--- src/rtl/pci_target_ctrl.sv ---
// PCI target sequencer: decodes config and four I/O BAR windows and runs a
// single-data-phase handshake (disconnect with data) on every accepted access.
module pci_target_ctrl #(
  parameter int IO_ADDR_BITS = 3
) (
  input  logic        clk,
  input  logic        rst,
  input  logic        frame_n,
  input  logic        irdy_n,
  input  logic        idsel,
  input  logic [3:0]  cbe_n,
  input  logic [31:0] ad_in,
  input  logic [31:0] bar0,
  input  logic [31:0] bar1,
  input  logic [31:0] bar2,
  input  logic [31:0] bar3,
  input  logic        io_en,
  output logic        trdy_n,
  output logic        devsel_n,
  output logic        stop_n,
  output logic        ctl_oe,
  output logic        control,
  output logic        is_config_space,
  output logic        is_io_space0,
  output logic        is_io_space1,
  output logic        is_io_space2,
  output logic        is_io_space3,
  output logic [31:0] addr,
  output logic [3:0]  be,
  output logic        rd_strobe,
  output logic        wr_strobe
);

  typedef enum logic [2:0] {IDLE, DECODE, RD_WAIT, DATA, TURN, BUSY} state_t;

  state_t      state, state_nx;
  logic [3:0]  cmd, cmd_nx;
  logic [4:0]  sel, sel_nx, sel_pick;  // bit0 = config, bit1+n = I/O window n
  logic [31:0] addr_nx;
  logic [3:0]  be_nx;
  logic        trdy_nx, devsel_nx, stop_nx, oe_nx, control_nx, rd_nx, wr_nx;
  logic [3:0][31:0] bar;
  logic [3:0]  io_hit;
  logic        io_cmd, cfg_cmd, unused_bar;

  assign bar        = {bar3, bar2, bar1, bar0};
  assign unused_bar = ^bar;
  assign io_cmd     = (cmd[3:1] == 3'b001);
  assign cfg_cmd    = (cmd[3:1] == 3'b101);

  always_comb begin
    for (int i = 0; i < 4; i++)
      io_hit[i] = io_en && bar[i][0] &&
                  (addr[31:IO_ADDR_BITS] == bar[i][31:IO_ADDR_BITS]);
  end

  // Fixed priority: config, then I/O window 0 down to 3; exactly one select.
  always_comb begin
    sel_pick = 5'b0;
    if (cfg_cmd && idsel && addr[1:0] == 2'b00) sel_pick = 5'b00001;
    else if (io_cmd && io_hit[0])               sel_pick = 5'b00010;
    else if (io_cmd && io_hit[1])               sel_pick = 5'b00100;
    else if (io_cmd && io_hit[2])               sel_pick = 5'b01000;
    else if (io_cmd && io_hit[3])               sel_pick = 5'b10000;
  end

  always_comb begin
    state_nx   = state;
    cmd_nx     = cmd;
    sel_nx     = sel;
    addr_nx    = addr;
    be_nx      = be;
    trdy_nx    = trdy_n;
    devsel_nx  = devsel_n;
    stop_nx    = stop_n;
    oe_nx      = ctl_oe;
    control_nx = control;
    rd_nx      = 1'b0;
    wr_nx      = 1'b0;
    case (state)
      IDLE: if (!frame_n) begin
        addr_nx  = ad_in;
        cmd_nx   = cbe_n;
        state_nx = DECODE;
      end
      DECODE: begin
        if (|sel_pick) begin
          sel_nx    = sel_pick;
          devsel_nx = 1'b0;
          oe_nx     = 1'b1;
          if (!cmd[0]) begin
            // Read: one edge of slack so the mux can register read data.
            control_nx = 1'b0;
            state_nx   = RD_WAIT;
          end else begin
            trdy_nx  = 1'b0;
            stop_nx  = 1'b0;
            state_nx = DATA;
          end
        end else begin
          state_nx = BUSY;
        end
      end
      RD_WAIT: begin
        trdy_nx  = 1'b0;
        stop_nx  = 1'b0;
        state_nx = DATA;
      end
      DATA: if (!irdy_n) begin
        be_nx      = ~cbe_n;
        rd_nx      = ~cmd[0];
        wr_nx      = cmd[0];
        trdy_nx    = 1'b1;
        stop_nx    = 1'b1;
        devsel_nx  = 1'b1;
        control_nx = 1'b1;
        state_nx   = TURN;
      end
      TURN: begin
        oe_nx    = 1'b0;
        sel_nx   = 5'b0;
        state_nx = (frame_n && irdy_n) ? IDLE : BUSY;
      end
      BUSY: if (frame_n && irdy_n) state_nx = IDLE;
      default: state_nx = IDLE;
    endcase
  end

  always_ff @(posedge clk or posedge rst) begin
    if (rst) begin
      state     <= IDLE;
      cmd       <= 4'b0;
      sel       <= 5'b0;
      addr      <= 32'b0;
      be        <= 4'b0;
      trdy_n    <= 1'b1;
      devsel_n  <= 1'b1;
      stop_n    <= 1'b1;
      ctl_oe    <= 1'b0;
      control   <= 1'b1;
      rd_strobe <= 1'b0;
      wr_strobe <= 1'b0;
    end else begin
      state     <= state_nx;
      cmd       <= cmd_nx;
      sel       <= sel_nx;
      addr      <= addr_nx;
      be        <= be_nx;
      trdy_n    <= trdy_nx;
      devsel_n  <= devsel_nx;
      stop_n    <= stop_nx;
      ctl_oe    <= oe_nx;
      control   <= control_nx;
      rd_strobe <= rd_nx;
      wr_strobe <= wr_nx;
    end
  end

  assign is_config_space = sel[0];
  assign is_io_space0    = sel[1];
  assign is_io_space1    = sel[2];
  assign is_io_space2    = sel[3];
  assign is_io_space3    = sel[4];

endmodule

--- config.mk ---
export PLATFORM = asap7
export DESIGN_NAME = pci_target_ctrl
export DESIGN_NICKNAME = d
export VERILOG_FILES = /design/src/rtl/pci_target_ctrl.sv
export SDC_FILE = /design/constraint.sdc
export NUM_CORES = 1
export LEC_CHECK = 0
export BUFFER_PORTS_ARGS = -buffer_cell BUFx2_ASAP7_75t_R
export CORE_MARGIN = 2
export CORE_UTILIZATION = 31
export CORNER = TC
export DETAILED_ROUTE_END_ITERATION = 7
export GPL_TIMING_DRIVEN = 0
export PLACE_DENSITY = 0.54
export SLEW_MARGIN = 0
export SYNTH_ARGS = -nofsm -noshare
export SYNTH_HDL_FRONTEND = slang
export SYNTH_SLANG_ARGS = --single-unit
--- constraint.sdc ---
# times in ps, capacitances in fF
create_clock -name clk -period 540 [get_ports clk]
set_input_delay 81 -clock clk [delete_from_list [all_inputs] [get_ports clk]]
set_output_delay 81 -clock clk [all_outputs]
set_load 2 [all_outputs]
Word level (Yosys, flattened, before mapping)
Index checks and enable logic that the tools add are counted.
{"block": "totals", "reg_bits": 54, "latch_bits": 0, "ram_bits": 0, "rom_bits": 0, "out_inout_bits": 48, "elab_cells": 89, "n_memories": 0}
{"block": "classes", "n_addsub": 0, "n_mul": 0, "div": 0, "n_lt_le_gt_ge": 0, "n_eq_ne": 17, "n_shift": 0, "mux": 29, "bitwise_logic": 4, "n_reduce_logical": 28}
{"operator": "29-bit == test", "n": 4}
{"operator": "5-bit two-way mux", "n": 6}
{"operator": "3-bit one-hot mux with 6 select lines", "n": 1}
{"operator": "1-bit logical AND", "n": 15}
{"operator": "3-bit two-way mux", "n": 5}
{"operator": "1-bit two-way mux", "n": 12}
{"operator": "2-bit != test, second input constant", "n": 6}
{"operator": "5-bit one-hot mux with 2 select lines", "n": 1}
{"operator": "3-bit == test, second input constant", "n": 3}
{"operator": "4-bit AND reduction", "n": 2}
{"operator": "3-bit by 1-bit == test with 1-bit output, second input constant", "n": 2}
{"operator": "3-bit by 2-bit == test with 1-bit output, second input constant", "n": 2}
{"operator": "1-bit one-hot mux with 2 select lines", "n": 3}
{"operator": "2-bit AND reduction", "n": 3}
{"operator": "3-bit AND reduction", "n": 2}
{"operator": "5-bit OR reduction", "n": 1}
{"operator": "4-bit NOT", "n": 1}
{"operator": "2-bit nonzero test", "n": 2}
{"operator": "3-bit zero test", "n": 1}
{"operator": "1-bit NOT", "n": 3}
{"operator": "1-bit one-hot mux with 3 select lines", "n": 1}
{"operator": "3-bit nonzero test", "n": 1}
{"operator": "2-bit zero test", "n": 1}

Longest topological paths before layout
Gate-level depths: netlist (run 1).
{"block": "depth", "depth_word": 11, "ltp_mapped": 9, "ltp_nobuf": 8}

Least setup slack after synthesis (run 1)
No wires, ideal clock.
{"block": "synth_timing", "kind": "reg2reg", "from": "register addr[30]", "to": "register sel[2]", "arrival_ps": 362.6, "required_time_ps": 521.2, "setup_slack_ps": 158.6, "stages_incl_launch_ff": 10, "synth_period_minus_slack_ps": 381.4, "path_cell_list": "DFFASRHQNx1 > BUFx6f > AO22x1 > OR5x1 > OR5x1 > OR5x1 > NAND3x1 > OA21x2 > AND4x1 > OA21x2"}
{"block": "synth_between", "elab_chain_len": 11}
{"element": "start, declared", "line": "28", "text": "output logic [31:0] addr,"}
{"element": "start signal, assigned", "line": "147", "text": "addr <= addr_nx;"}
{"element": "29-bit == test", "line": "54", "text": "(addr[31:IO_ADDR_BITS] == bar[i][31:IO_ADDR_BITS]);"}
{"element": "1-bit logical AND", "line": "53", "text": "io_hit[i] = io_en && bar[i][0] &&"}
{"element": "1-bit logical AND", "line": "64", "text": "else if (io_cmd && io_hit[3]) sel_pick = 5'b10000;"}
{"element": "5-bit two-way mux", "line": "64"}
{"element": "5-bit two-way mux", "line": "63", "text": "else if (io_cmd && io_hit[2]) sel_pick = 5'b01000;"}
{"element": "5-bit two-way mux", "line": "62", "text": "else if (io_cmd && io_hit[1]) sel_pick = 5'b00100;"}
{"element": "5-bit two-way mux (*)", "line": "61", "text": "else if (io_cmd && io_hit[0]) sel_pick = 5'b00010;"}
{"element": "5-bit two-way mux (*)", "line": "60", "text": "if (cfg_cmd && idsel && addr[1:0] == 2'b00) sel_pick = 5'b00001;"}
{"element": "5-bit OR reduction", "line": "87", "text": "if (|sel_pick) begin"}
{"element": "2-bit != test (no line)"}
{"element": "2-bit AND reduction (no line)"}
{"element": "end signal, assigned", "line": "146", "text": "sel <= sel_nx;"}
{"element": "end, declared", "line": "38", "text": "logic [4:0] sel, sel_nx, sel_pick;"}
Every way passes the cells marked *; elsewhere a longest branch is shown, timed or not. The select of a mux whose other input is x is not followed.
A chain may end at the register's enable or synchronous reset.

Final worst setup path (run 1)
{"block": "layout_timing", "from": "register addr[26]", "to": "register sel[2]"}
Same word-level chain as after synthesis.

==> flow_metrics.env, run 1 <==
export IMPL_slew_limit_headroom_pct=74.8
export IMPL_yosys_warnings=1
export IMPL_grt_pass1_vias=5372
export IMPL_fin_skew_ps=3.94
export IMPL_async_flop_share_pct=100
export IMPL_fin_crit_sh_pct=77.5
export IMPL_via_per_inst=6.56
export IMPL_multi_input_comb_area_sq_um=35.8
export IMPL_syn_to_final_growth_pct=34.7
export IMPL_path_class="reg2reg"
export IMPL_die_h_um=18.3
export IMPL_worst_ep_arrival_time_ps=464
export IMPL_synth_cell_types=35
export IMPL_cp_cell_sequence="BUFx2, AND2x2, OR5x1, OR4x1, OR4x1, NAND3x1, OA21x2, AND4x1, OA21x2"
export IMPL_grt_max_degree=26
export IMPL_seq_area_frac_synth_pct=32.4
export IMPL_synth_common_cells="INVx1, NAND2x1, DFFASRHQNx1"
export IMPL_hold_viol=0
export IMPL_drv_cap=0
export IMPL_dieWidth_um=18.3
export IMPL_n_antenna_cell=0
export IMPL_dp_cells=855
export IMPL_dieArea_sq_um=334
export IMPL_grt_ovfl_total=0
export IMPL_holdBufCountCts=0
export IMPL_leakage_uw=0.0617
export IMPL_status="finished, final reports clean"
export IMPL_finalMaxSlewViolations=0
export IMPL_cts_max_level=2
export IMPL_clk_path_buf_depth=2
export IMPL_hpwl_um=2000
export IMPL_ios=218
export IMPL_synthTopCellsByArea="DFFASRHQNx1, OA21x2, NAND2x1, INVx1, XNOR2x2"
export IMPL_cp_required_ps=586
export IMPL_synthFlopType="DFFASRHQNx1"
export IMPL_fin_cells=862
export IMPL_min_path_type="in2async"
export IMPL_detail_route_antenna_nets=0
export IMPL_drive_gt1_share_pct=50.5
export IMPL_cts_tree="built"
export IMPL_syn_area_sq_um=63.1
export IMPL_fin_ws_ps=122
export IMPL_setup_viol_count_final=0
export IMPL_clkSinkCount=54
export IMPL_gp_routability_congestion=0.573
export IMPL_vdd_drop_max_uv=2060
export IMPL_cp_start_kind="register"
export IMPL_synth_area_per_cell_sq_um=0.130
export IMPL_rsz0062_at_grt="no"
export IMPL_rows=52
export IMPL_max_freq_mhz=2390
export IMPL_clk_pin_slew_ps=29
export IMPL_grt_pass1_wl_um=3370
export IMPL_cts_root_buf="BUFx4"
export IMPL_worst_pin_slew_ps=80.6
export IMPL_cts_setup_buffers=0
export IMPL_yosysTopAreaCellShare_pct=32.4
export IMPL_dr_pass1_iters=4
export IMPL_start_util_pct=31.7
export IMPL_pre_cts_ws_ps=118
export IMPL_fillers=1109
export IMPL_wire_per_inst_um=2.74
export IMPL_numCtsBuffers=5
export IMPL_cts_resized=0
export IMPL_grt_usage_pct=8.30
export IMPL_remaining_drc_errors=0
export IMPL_fin_setup_tns_ps=0
export IMPL_endpoint_kind="register"
export IMPL_synth_seq_cells=54
export IMPL_p_per_area_nw_per_um2=9550
export IMPL_post_synth_top_area_cell="DFFASRHQNx1"
export IMPL_numPortBuffers=209
export IMPL_period_needed_ps=418
export IMPL_nNetsFinal=928
export IMPL_clock_latency_ps=61
export IMPL_seq_area_sq_um=20.5
export IMPL_path_max_fanout=9
export IMPL_cp_slowest_cell="DFFASRHQNx1"
export IMPL_core_area_sq_um=199
export IMPL_vias=5658
export IMPL_critPathMaxStageDelay_ps=59
export IMPL_drt_iter0_drc=87
export IMPL_yosysMostFrequentCell="INVx1"
export IMPL_syn_inst=487
export IMPL_r2r_setup_slack_ps=122
export IMPL_wl_um=2360
export IMPL_hold_slack_ps=30.2
-- power by group --
part           switching (uW)  internal, uW
clock                    37.8          23.9
combinational             273           279
sequential               21.7           177
total                     333           479
-- final cells by class --
cell class	instances	share of cell area [%]
buffer	40	4.00
clock buffer	6	0.806
multi-input combinational	313	42.0
tie	54	2.78
timing repair buffer	211	18.6
sequential	54	24.1
tap	104	3.57
clock inverter	1	0.0857
inverter	79	4.08
-- path summary, 6_finish.rpt --
check,start,end,cells past startpoint
setup / recovery,addr[26]$_DFFE_PP0P_,sel[2]$_DFFE_PP0P_,9
hold / removal,rst,be[0]$_DFFE_PP0P_,2
setup reg to reg,addr[26]$_DFFE_PP0P_,sel[2]$_DFFE_PP0P_,9
hold reg to reg,control$_DFFE_PP1P_,control$_DFFE_PP1P_,1
max in group asynchronous,rst,addr[9]$_DFFE_PP0P_,4
min in group clk,ad_in[1],addr[1]$_DFFE_PP0P_,2
-- layout by cell type (no fill, tap or decap), drive strengths merged, types with 17 or more instances in the layout --
cell	synthesis	layout
BUF	40	257
INV	79	80
NAND2	55	55
DFFASRHQN	54	54
TIEHI	1	54
OA21	49	49
XNOR2	27	27
XOR2	19	19
AO22	18	18
NOR2	17	17
OR4	17	17
-- kinds of logic (layout without fill, tap and decap cells) --
kind of cell | count (synthesis) | after routing | synth area share (%)
AOI/OAI and AO/OA | 119 | 119 | 22.8
xor gates and xnor gates | 46 | 46 | 11.8
buffers and inverters | 119 | 337 | 10.9
DFF | 54 | 54 | 32.4
other | 1 | 54 | 0.0693
and+or+nand+nor | 148 | 148 | 22.1
-- per-layer routing --
metal | vias to the layer above | wire [um] | GRT usage [%]
M2 | 2959 | 899 | 17.6
M6 | 0 | 0 | 0
M7 | - | 0 | 0
M4 | 146 | 275 | 4.33
M5 | 0 | 264 | 5.86
M3 | 438 | 917 | 13.6
M1 | 2115 | - | -
-- stage by stage --
stage / util (%) / area (sq um) / power, uW
2_1_floorplan: - / 65.4 / 622
3_3_place_gp: 42.0 / 83.7 / 751
3_5_place_dp: 42.3 / 84.3 / 755
4_1_cts: 42.6 / 85.0 / 817
5_1_grt: 42.6 / 85.0 / 846
6_report: 42.6 / 85.0 / 812
-- sequential cells by signal, indices dropped and copies added, names as in the netlist, 3 cells and up --
| register | count |
|---|---|
| addr | 32 |
| cmd | 4 |
| sel | 5 |
| be | 4 |
| state | 3 |
-- worst max-delay path, delay by kind of cell (launching register included) --
family,cells,cell delay (ps)
buffers and inverters,1,43
flip-flops,1,59
AO/OA/AOI/OAI,2,59
AND/OR/NAND/NOR,6,237
(Power assumes the default switching activity.)
==> run 2: changes to the inputs <==
PLACE_DENSITY = 0.56   (was 0.54)
clock period = 350 ps   (was 540 ps; I/O delays follow)
==> flow_metrics.env, run 2 (synthesis results as in run 1) <==
export IMPL_status="finished with violations"
export IMPL_violations="negative setup slack"
export IMPL_cts_root_buf="BUFx4"
export IMPL_grt_max_degree=29
export IMPL_cp_num_cells=10
export IMPL_path_max_fanout=6
export IMPL_vias=5916
export IMPL_wl_m3_um=976
export IMPL_vdd_drop_max_uv=4110
export IMPL_grt_ovfl_total=0
export IMPL_grt_pass1_vias=5628
export IMPL_top_regs="addr (32), sel (5)"
export IMPL_clk_path_buf_depth=2
export IMPL_grt_pass1_wl_um=3420
export IMPL_hold_slack_ps=8.77
export IMPL_drt_iter0_drc=100
export IMPL_leakage_uw=0.0677
export IMPL_rows=52
export IMPL_hpwl_um=1990
export IMPL_mostFrequentLayoutCell="BUFx2"
export IMPL_n_antenna_cell=0
export IMPL_crit_buf_inv=3
export IMPL_core_area_sq_um=199
export IMPL_crit_start="addr[7]$_DFFE_PP0P_"
export IMPL_cp_slowest_cell="DFFASRHQNx1"
export IMPL_finalMaxSlewViolations=0
export IMPL_cts_tree="built"
export IMPL_remaining_drc_errors=0
export IMPL_numCtsBuffers=5
export IMPL_m2Wirelength_um=853
export IMPL_clkSinkCount=54
export IMPL_drv_cap=0
export IMPL_final_cell_mix="BUFx2, INVx1, NAND2x1"
export IMPL_gp_routability_congestion=0.574
export IMPL_die_h_um=18.3
export IMPL_dr_wl_m4_um=287
export IMPL_fillers=1119
export IMPL_dieArea_sq_um=334
export IMPL_wl_um=2410
export IMPL_holdBufCountCts=0
export IMPL_start_util_pct=31.7
export IMPL_multi_input_comb_area_sq_um=35.8
export IMPL_cts_max_level=2
export IMPL_nNetsFinal=956
export IMPL_critPathMaxStageDelay_ps=87
export IMPL_path_delay_family="simple AND/OR/NAND/NOR gates"
export IMPL_wire_per_inst_um=2.71
export IMPL_syn_to_final_growth_pct=40.2
export IMPL_detail_route_antenna_nets=0
export IMPL_p_per_area_nw_per_um2=15200
export IMPL_clk_pin_slew_ps=31
export IMPL_cp_required_ps=408
export IMPL_largest_reg_flops=32
export IMPL_seq_area_sq_um=20.5
export IMPL_grt_usage_pct=8.42
export IMPL_cp_start_kind="register"
export IMPL_crit_path_end="sel[0]$_DFFE_PP0P_"
export IMPL_clock_latency_ps=61
export IMPL_fin_ws_ps=-34.2
export IMPL_rsz0062_at_grt="yes"
export IMPL_numPortBuffers=209
export IMPL_setup_viol_count_final=12
export IMPL_dr_pass1_iters=4
export IMPL_min_path_type="in2reg"
export IMPL_fin_crit_sh_pct=110
export IMPL_cpMostUsedCell="OR5x1"
export IMPL_r2r_setup_slack_ps=-34
export IMPL_worst_pin_slew_ps=138
export IMPL_period_needed_ps=384
export IMPL_slew_limit_headroom_pct=56.7
export IMPL_worst_ep_arrival_time_ps=442
export IMPL_endpoint_kind="register"
export IMPL_fin_util_pct=44.4
export IMPL_largest_register="addr"
export IMPL_max_freq_mhz=2600
export IMPL_hold_viol=0
export IMPL_dieWidth_um=18.3
export IMPL_ios=218
export IMPL_worstHoldPathCells=2
export IMPL_worstRegToRegCells=10
export IMPL_via_per_inst=6.64
export IMPL_fin_skew_ps=4.21
export IMPL_path_class="reg2reg"
export IMPL_cp_cell_sequence="BUFx3, XOR2x2, INVx1, OR5x1, OR5x1, NAND3x1, OA21x2, BUFx6f, NAND2x1, OA211x2"
export IMPL_r2r_end="sel[0]$_DFFE_PP0P_"
export IMPL_r2r_start="addr[7]$_DFFE_PP0P_"
export IMPL_drive_gt1_share_pct=52.5
[run 2: timing repair]
action | CTS | global route
gates resized for setup | 19 | 4
setup endpoints to repair | 12 | 12
setup buffers | 23 | 6
gates cloned | 0 | 0
hold endpoints to repair | 0 | 0
pin swaps | 12 | 3
[run 2: where the power goes]
group | switching [uW] | internal [uW]
logic | 438 | 499
clock network | 61.1 | 40.6
registers | 37.2 | 272
total | 536 | 812
[run 2: routing by layer]
metal | GRT usage (%) | vias up
M1 | - | 2171
M2 | 16.8 | 3101
M3 | 14.7 | 455
M4 | 4.17 | 187
M5 | 6.21 | 2
M6 | 0 | 0
M7 | 0 | -
[run 2: final cells by class]
type | instances | share of cell area (%)
clock buffer | 7 | 0.857
sequential | 54 | 23.1
multi-input combinational | 313 | 40.5
timing repair buffer | 239 | 20.6
clock inverter | 1 | 0.132
buffer | 40 | 4.74
inverter | 79 | 3.92
tap | 104 | 3.43
tie | 54 | 2.67
[run 2: worst min path at each step]
stage | endpoint | start | slack (ps)
after CTS | addr[24]$_DFFE_PP0P_ | ad_in[24] | 7
final | addr[26]$_DFFE_PP0P_ | ad_in[26] | 9
after floorplan | control$_DFFE_PP1P_ | control$_DFFE_PP1P_ | 59
after global placement | control$_DFFE_PP1P_ | control$_DFFE_PP1P_ | 62
after detailed placement | control$_DFFE_PP1P_ | control$_DFFE_PP1P_ | 63
after global routing | addr[30]$_DFFE_PP0P_ | ad_in[30] | 5
[run 2: through the flow]
stage	worst slack [ps]	instances	instance area [sq um]	power, uW	setup TNS (ps)
5_1_grt	-40.7	891	88.5	1400	-322
3_3_place_gp	-50.2	853	83.9	1170	-314
6_report	-34.2	891	88.5	1350	-242
2_1_floorplan	-18.6	540	65.7	968	-33.3
4_1_cts	-33.4	885	87.9	1340	-240
3_5_place_dp	-51.6	854	84.3	1170	-339
==> run 3: changes to the inputs <==
==> constraint.sdc (replaced) <==
# times in ps, capacitances in fF
create_clock -name clk -period 350 [get_ports clk]
set_input_delay 17.5 -clock clk [delete_from_list [all_inputs] [get_ports clk]]
set_output_delay 17.5 -clock clk [all_outputs]
set_load 2 [all_outputs]
==> flow_metrics.env, run 3 (synthesis results as in run 1) <==
export IMPL_final_cell_mix="BUFx2, INVx1, NAND2x1"
export IMPL_via_per_inst=6.47
export IMPL_fin_setup_tns_ps=-258
export IMPL_grt_usage_pct=8.56
export IMPL_dieWidth_um=18.3
export IMPL_numCtsBuffers=5
export IMPL_gp_routability_congestion=0.574
export IMPL_seq_area_sq_um=20.5
export IMPL_fin_skew_ps=4.57
export IMPL_setup_viol_count_final=12
export IMPL_detail_route_antenna_nets=0
export IMPL_grt_pass1_wl_um=3520
export IMPL_cp_required_ps=408
export IMPL_slew_limit_headroom_pct=56.2
export IMPL_pre_cts_ws_ps=-51.6
export IMPL_clk_pin_slew_ps=31
export IMPL_clk_path_buf_depth=2
export IMPL_path_max_fanout=6
export IMPL_multi_input_comb_area_sq_um=35.8
export IMPL_fin_cells=970
export IMPL_grt_ovfl_total=0
export IMPL_cts_max_level=2
export IMPL_rsz0062_at_grt="yes"
export IMPL_cp_start_kind="register"
export IMPL_p_comb_share_pct=70.0
export IMPL_p_switching_uw=544
export IMPL_clkSinkCount=54
export IMPL_pwr_share_clk_pct=7.5
export IMPL_fillers=1156
export IMPL_dieArea_sq_um=334
export IMPL_syn_to_final_growth_pct=49.5
export IMPL_core_area_sq_um=199
export IMPL_fin_ws_ps=-34.5
export IMPL_fin_crit_sh_pct=110
export IMPL_nNetsFinal=1035
export IMPL_remaining_drc_errors=0
export IMPL_wl_um=2450
export IMPL_vdd_drop_max_uv=3920
export IMPL_finalInstanceArea_sq_um=94.4
export IMPL_worst_ep_arrival_time_ps=443
export IMPL_period_needed_ps=385
export IMPL_status="finished with violations"
export IMPL_mostFrequentLayoutCell="BUFx2"
export IMPL_p_per_area_nw_per_um2=14500
export IMPL_rows=52
export IMPL_vias=6279
export IMPL_critPathMaxStageDelay_ps=87
export IMPL_hpwl_um=1990
export IMPL_ios=218
export IMPL_finalMaxSlewViolations=0
export IMPL_top_regs="addr (32), sel (5)"
export IMPL_pwr_share_seq_pct=22.6
export IMPL_hold_viol=0
export IMPL_n_antenna_cell=0
export IMPL_p_total_uw=1370
export IMPL_cpMostUsedCell="OR5x1"
export IMPL_dp_cells=854
export IMPL_die_h_um=18.3
export IMPL_drv_cap=0
export IMPL_grt_pass1_vias=6027
export IMPL_cp_cell_sequence="BUFx3, XOR2x2, INVx1, OR5x1, OR5x1, NAND3x1, OA21x2, BUFx6f, NAND2x1, OA211x2"
export IMPL_place_area_sq_um=84.3
export IMPL_dr_pass1_iters=4
export IMPL_leakage_uw=0.0736
export IMPL_numPortBuffers=209
export IMPL_cp_slowest_cell="DFFASRHQNx1"
export IMPL_cts_tree="built"
export IMPL_worst_pin_slew_ps=140
export IMPL_wire_per_inst_um=2.53
export IMPL_largest_register="addr"
export IMPL_internal_power_uw=828
export IMPL_grt_max_degree=29
export IMPL_endpoint_kind="register"
export IMPL_largest_reg_flops=32
export IMPL_drive_gt1_share_pct=56.8
export IMPL_violations="negative setup slack"
export IMPL_drt_iter0_drc=101
export IMPL_clock_latency_ps=61
export IMPL_start_util_pct=31.7
export IMPL_path_class="reg2reg"
export IMPL_switching_share_pct=39.7
export IMPL_cts_root_buf="BUFx4"
export IMPL_min_path_type="in2reg"
export IMPL_max_freq_mhz=2600
-- run 3: metal layers --
layer / vias to the layer above / GRT usage [%] / wire length (um)
M7: - / 0 / 0
M6: 0 / 0 / 0
M5: 2 / 5.79 / 277
M4: 176 / 3.72 / 272
M3: 463 / 15.5 / 1030
M2: 3310 / 17.3 / 867
M1: 2328 / - / -
-- run 3: worst max-delay path: cells and delay by family, from the launching register on --
family | cells | cell delay (ps)
AND/OR/NAND/NOR | 4 | 134
buffers and inverters | 3 | 58
AO/OA/AOI/OAI | 2 | 68
XOR/XNOR | 1 | 32
flip-flops | 1 | 86
-- run 3: what timing repair did --
item                                   in CTS  in global routing
pin swaps                                  12                  8
setup endpoints to repair                  12                 12
hold buffers                               76                  0
setup buffers                              23                  9
endpoints found under the hold margin      68                  0
gates resized for setup                    19                  6
-- run 3: final timing paths --
kind | end | cells past startpoint | startpoint | slack, ps
min in group asynchronous | be[1]$_DFFE_PP0P_ | 4 | rst | 12
hold reg to reg | control$_DFFE_PP1P_ | 1 | control$_DFFE_PP1P_ | 62
setup / recovery | sel[0]$_DFFE_PP0P_ | 10 | addr[7]$_DFFE_PP0P_ | -35
hold / removal | state[0]$_DFFE_PP0P_ | 3 | frame_n | 4
setup reg to reg | sel[0]$_DFFE_PP0P_ | 10 | addr[7]$_DFFE_PP0P_ | -35
max in group asynchronous | devsel_n$_DFFE_PP1P_ | 5 | rst | 242
-- run 3: layout make-up --
class / count / share of cell area (%)
Buffer: 40 / 4.48
Sequential cell: 54 / 21.7
Clock buffer: 7 / 0.803
Tie cell: 54 / 2.50
Multi-Input combinational cell: 313 / 38.0
Tap cell: 104 / 3.21
Timing Repair Buffer: 318 / 25.6
Clock inverter: 1 / 0.124
Inverter: 79 / 3.68
-- run 3: metrics by stage --
stage          hold WS, ps  util [%]
2_1_floorplan         27.8         -
3_3_place_gp          44.7      42.1
3_5_place_dp          44.9      42.3
4_1_cts               2.10      46.8
5_1_grt               2.02      47.3
6_report              3.89      47.3
-- run 3: power by group through the flow --
stage	registers (uW)	logic, uW	clock network, uW
final	310	960	102
after floorplan	309	659	0
after global placement	312	854	0
after global routing	313	999	109
after CTS	310	937	104
after detailed placement	313	860	0
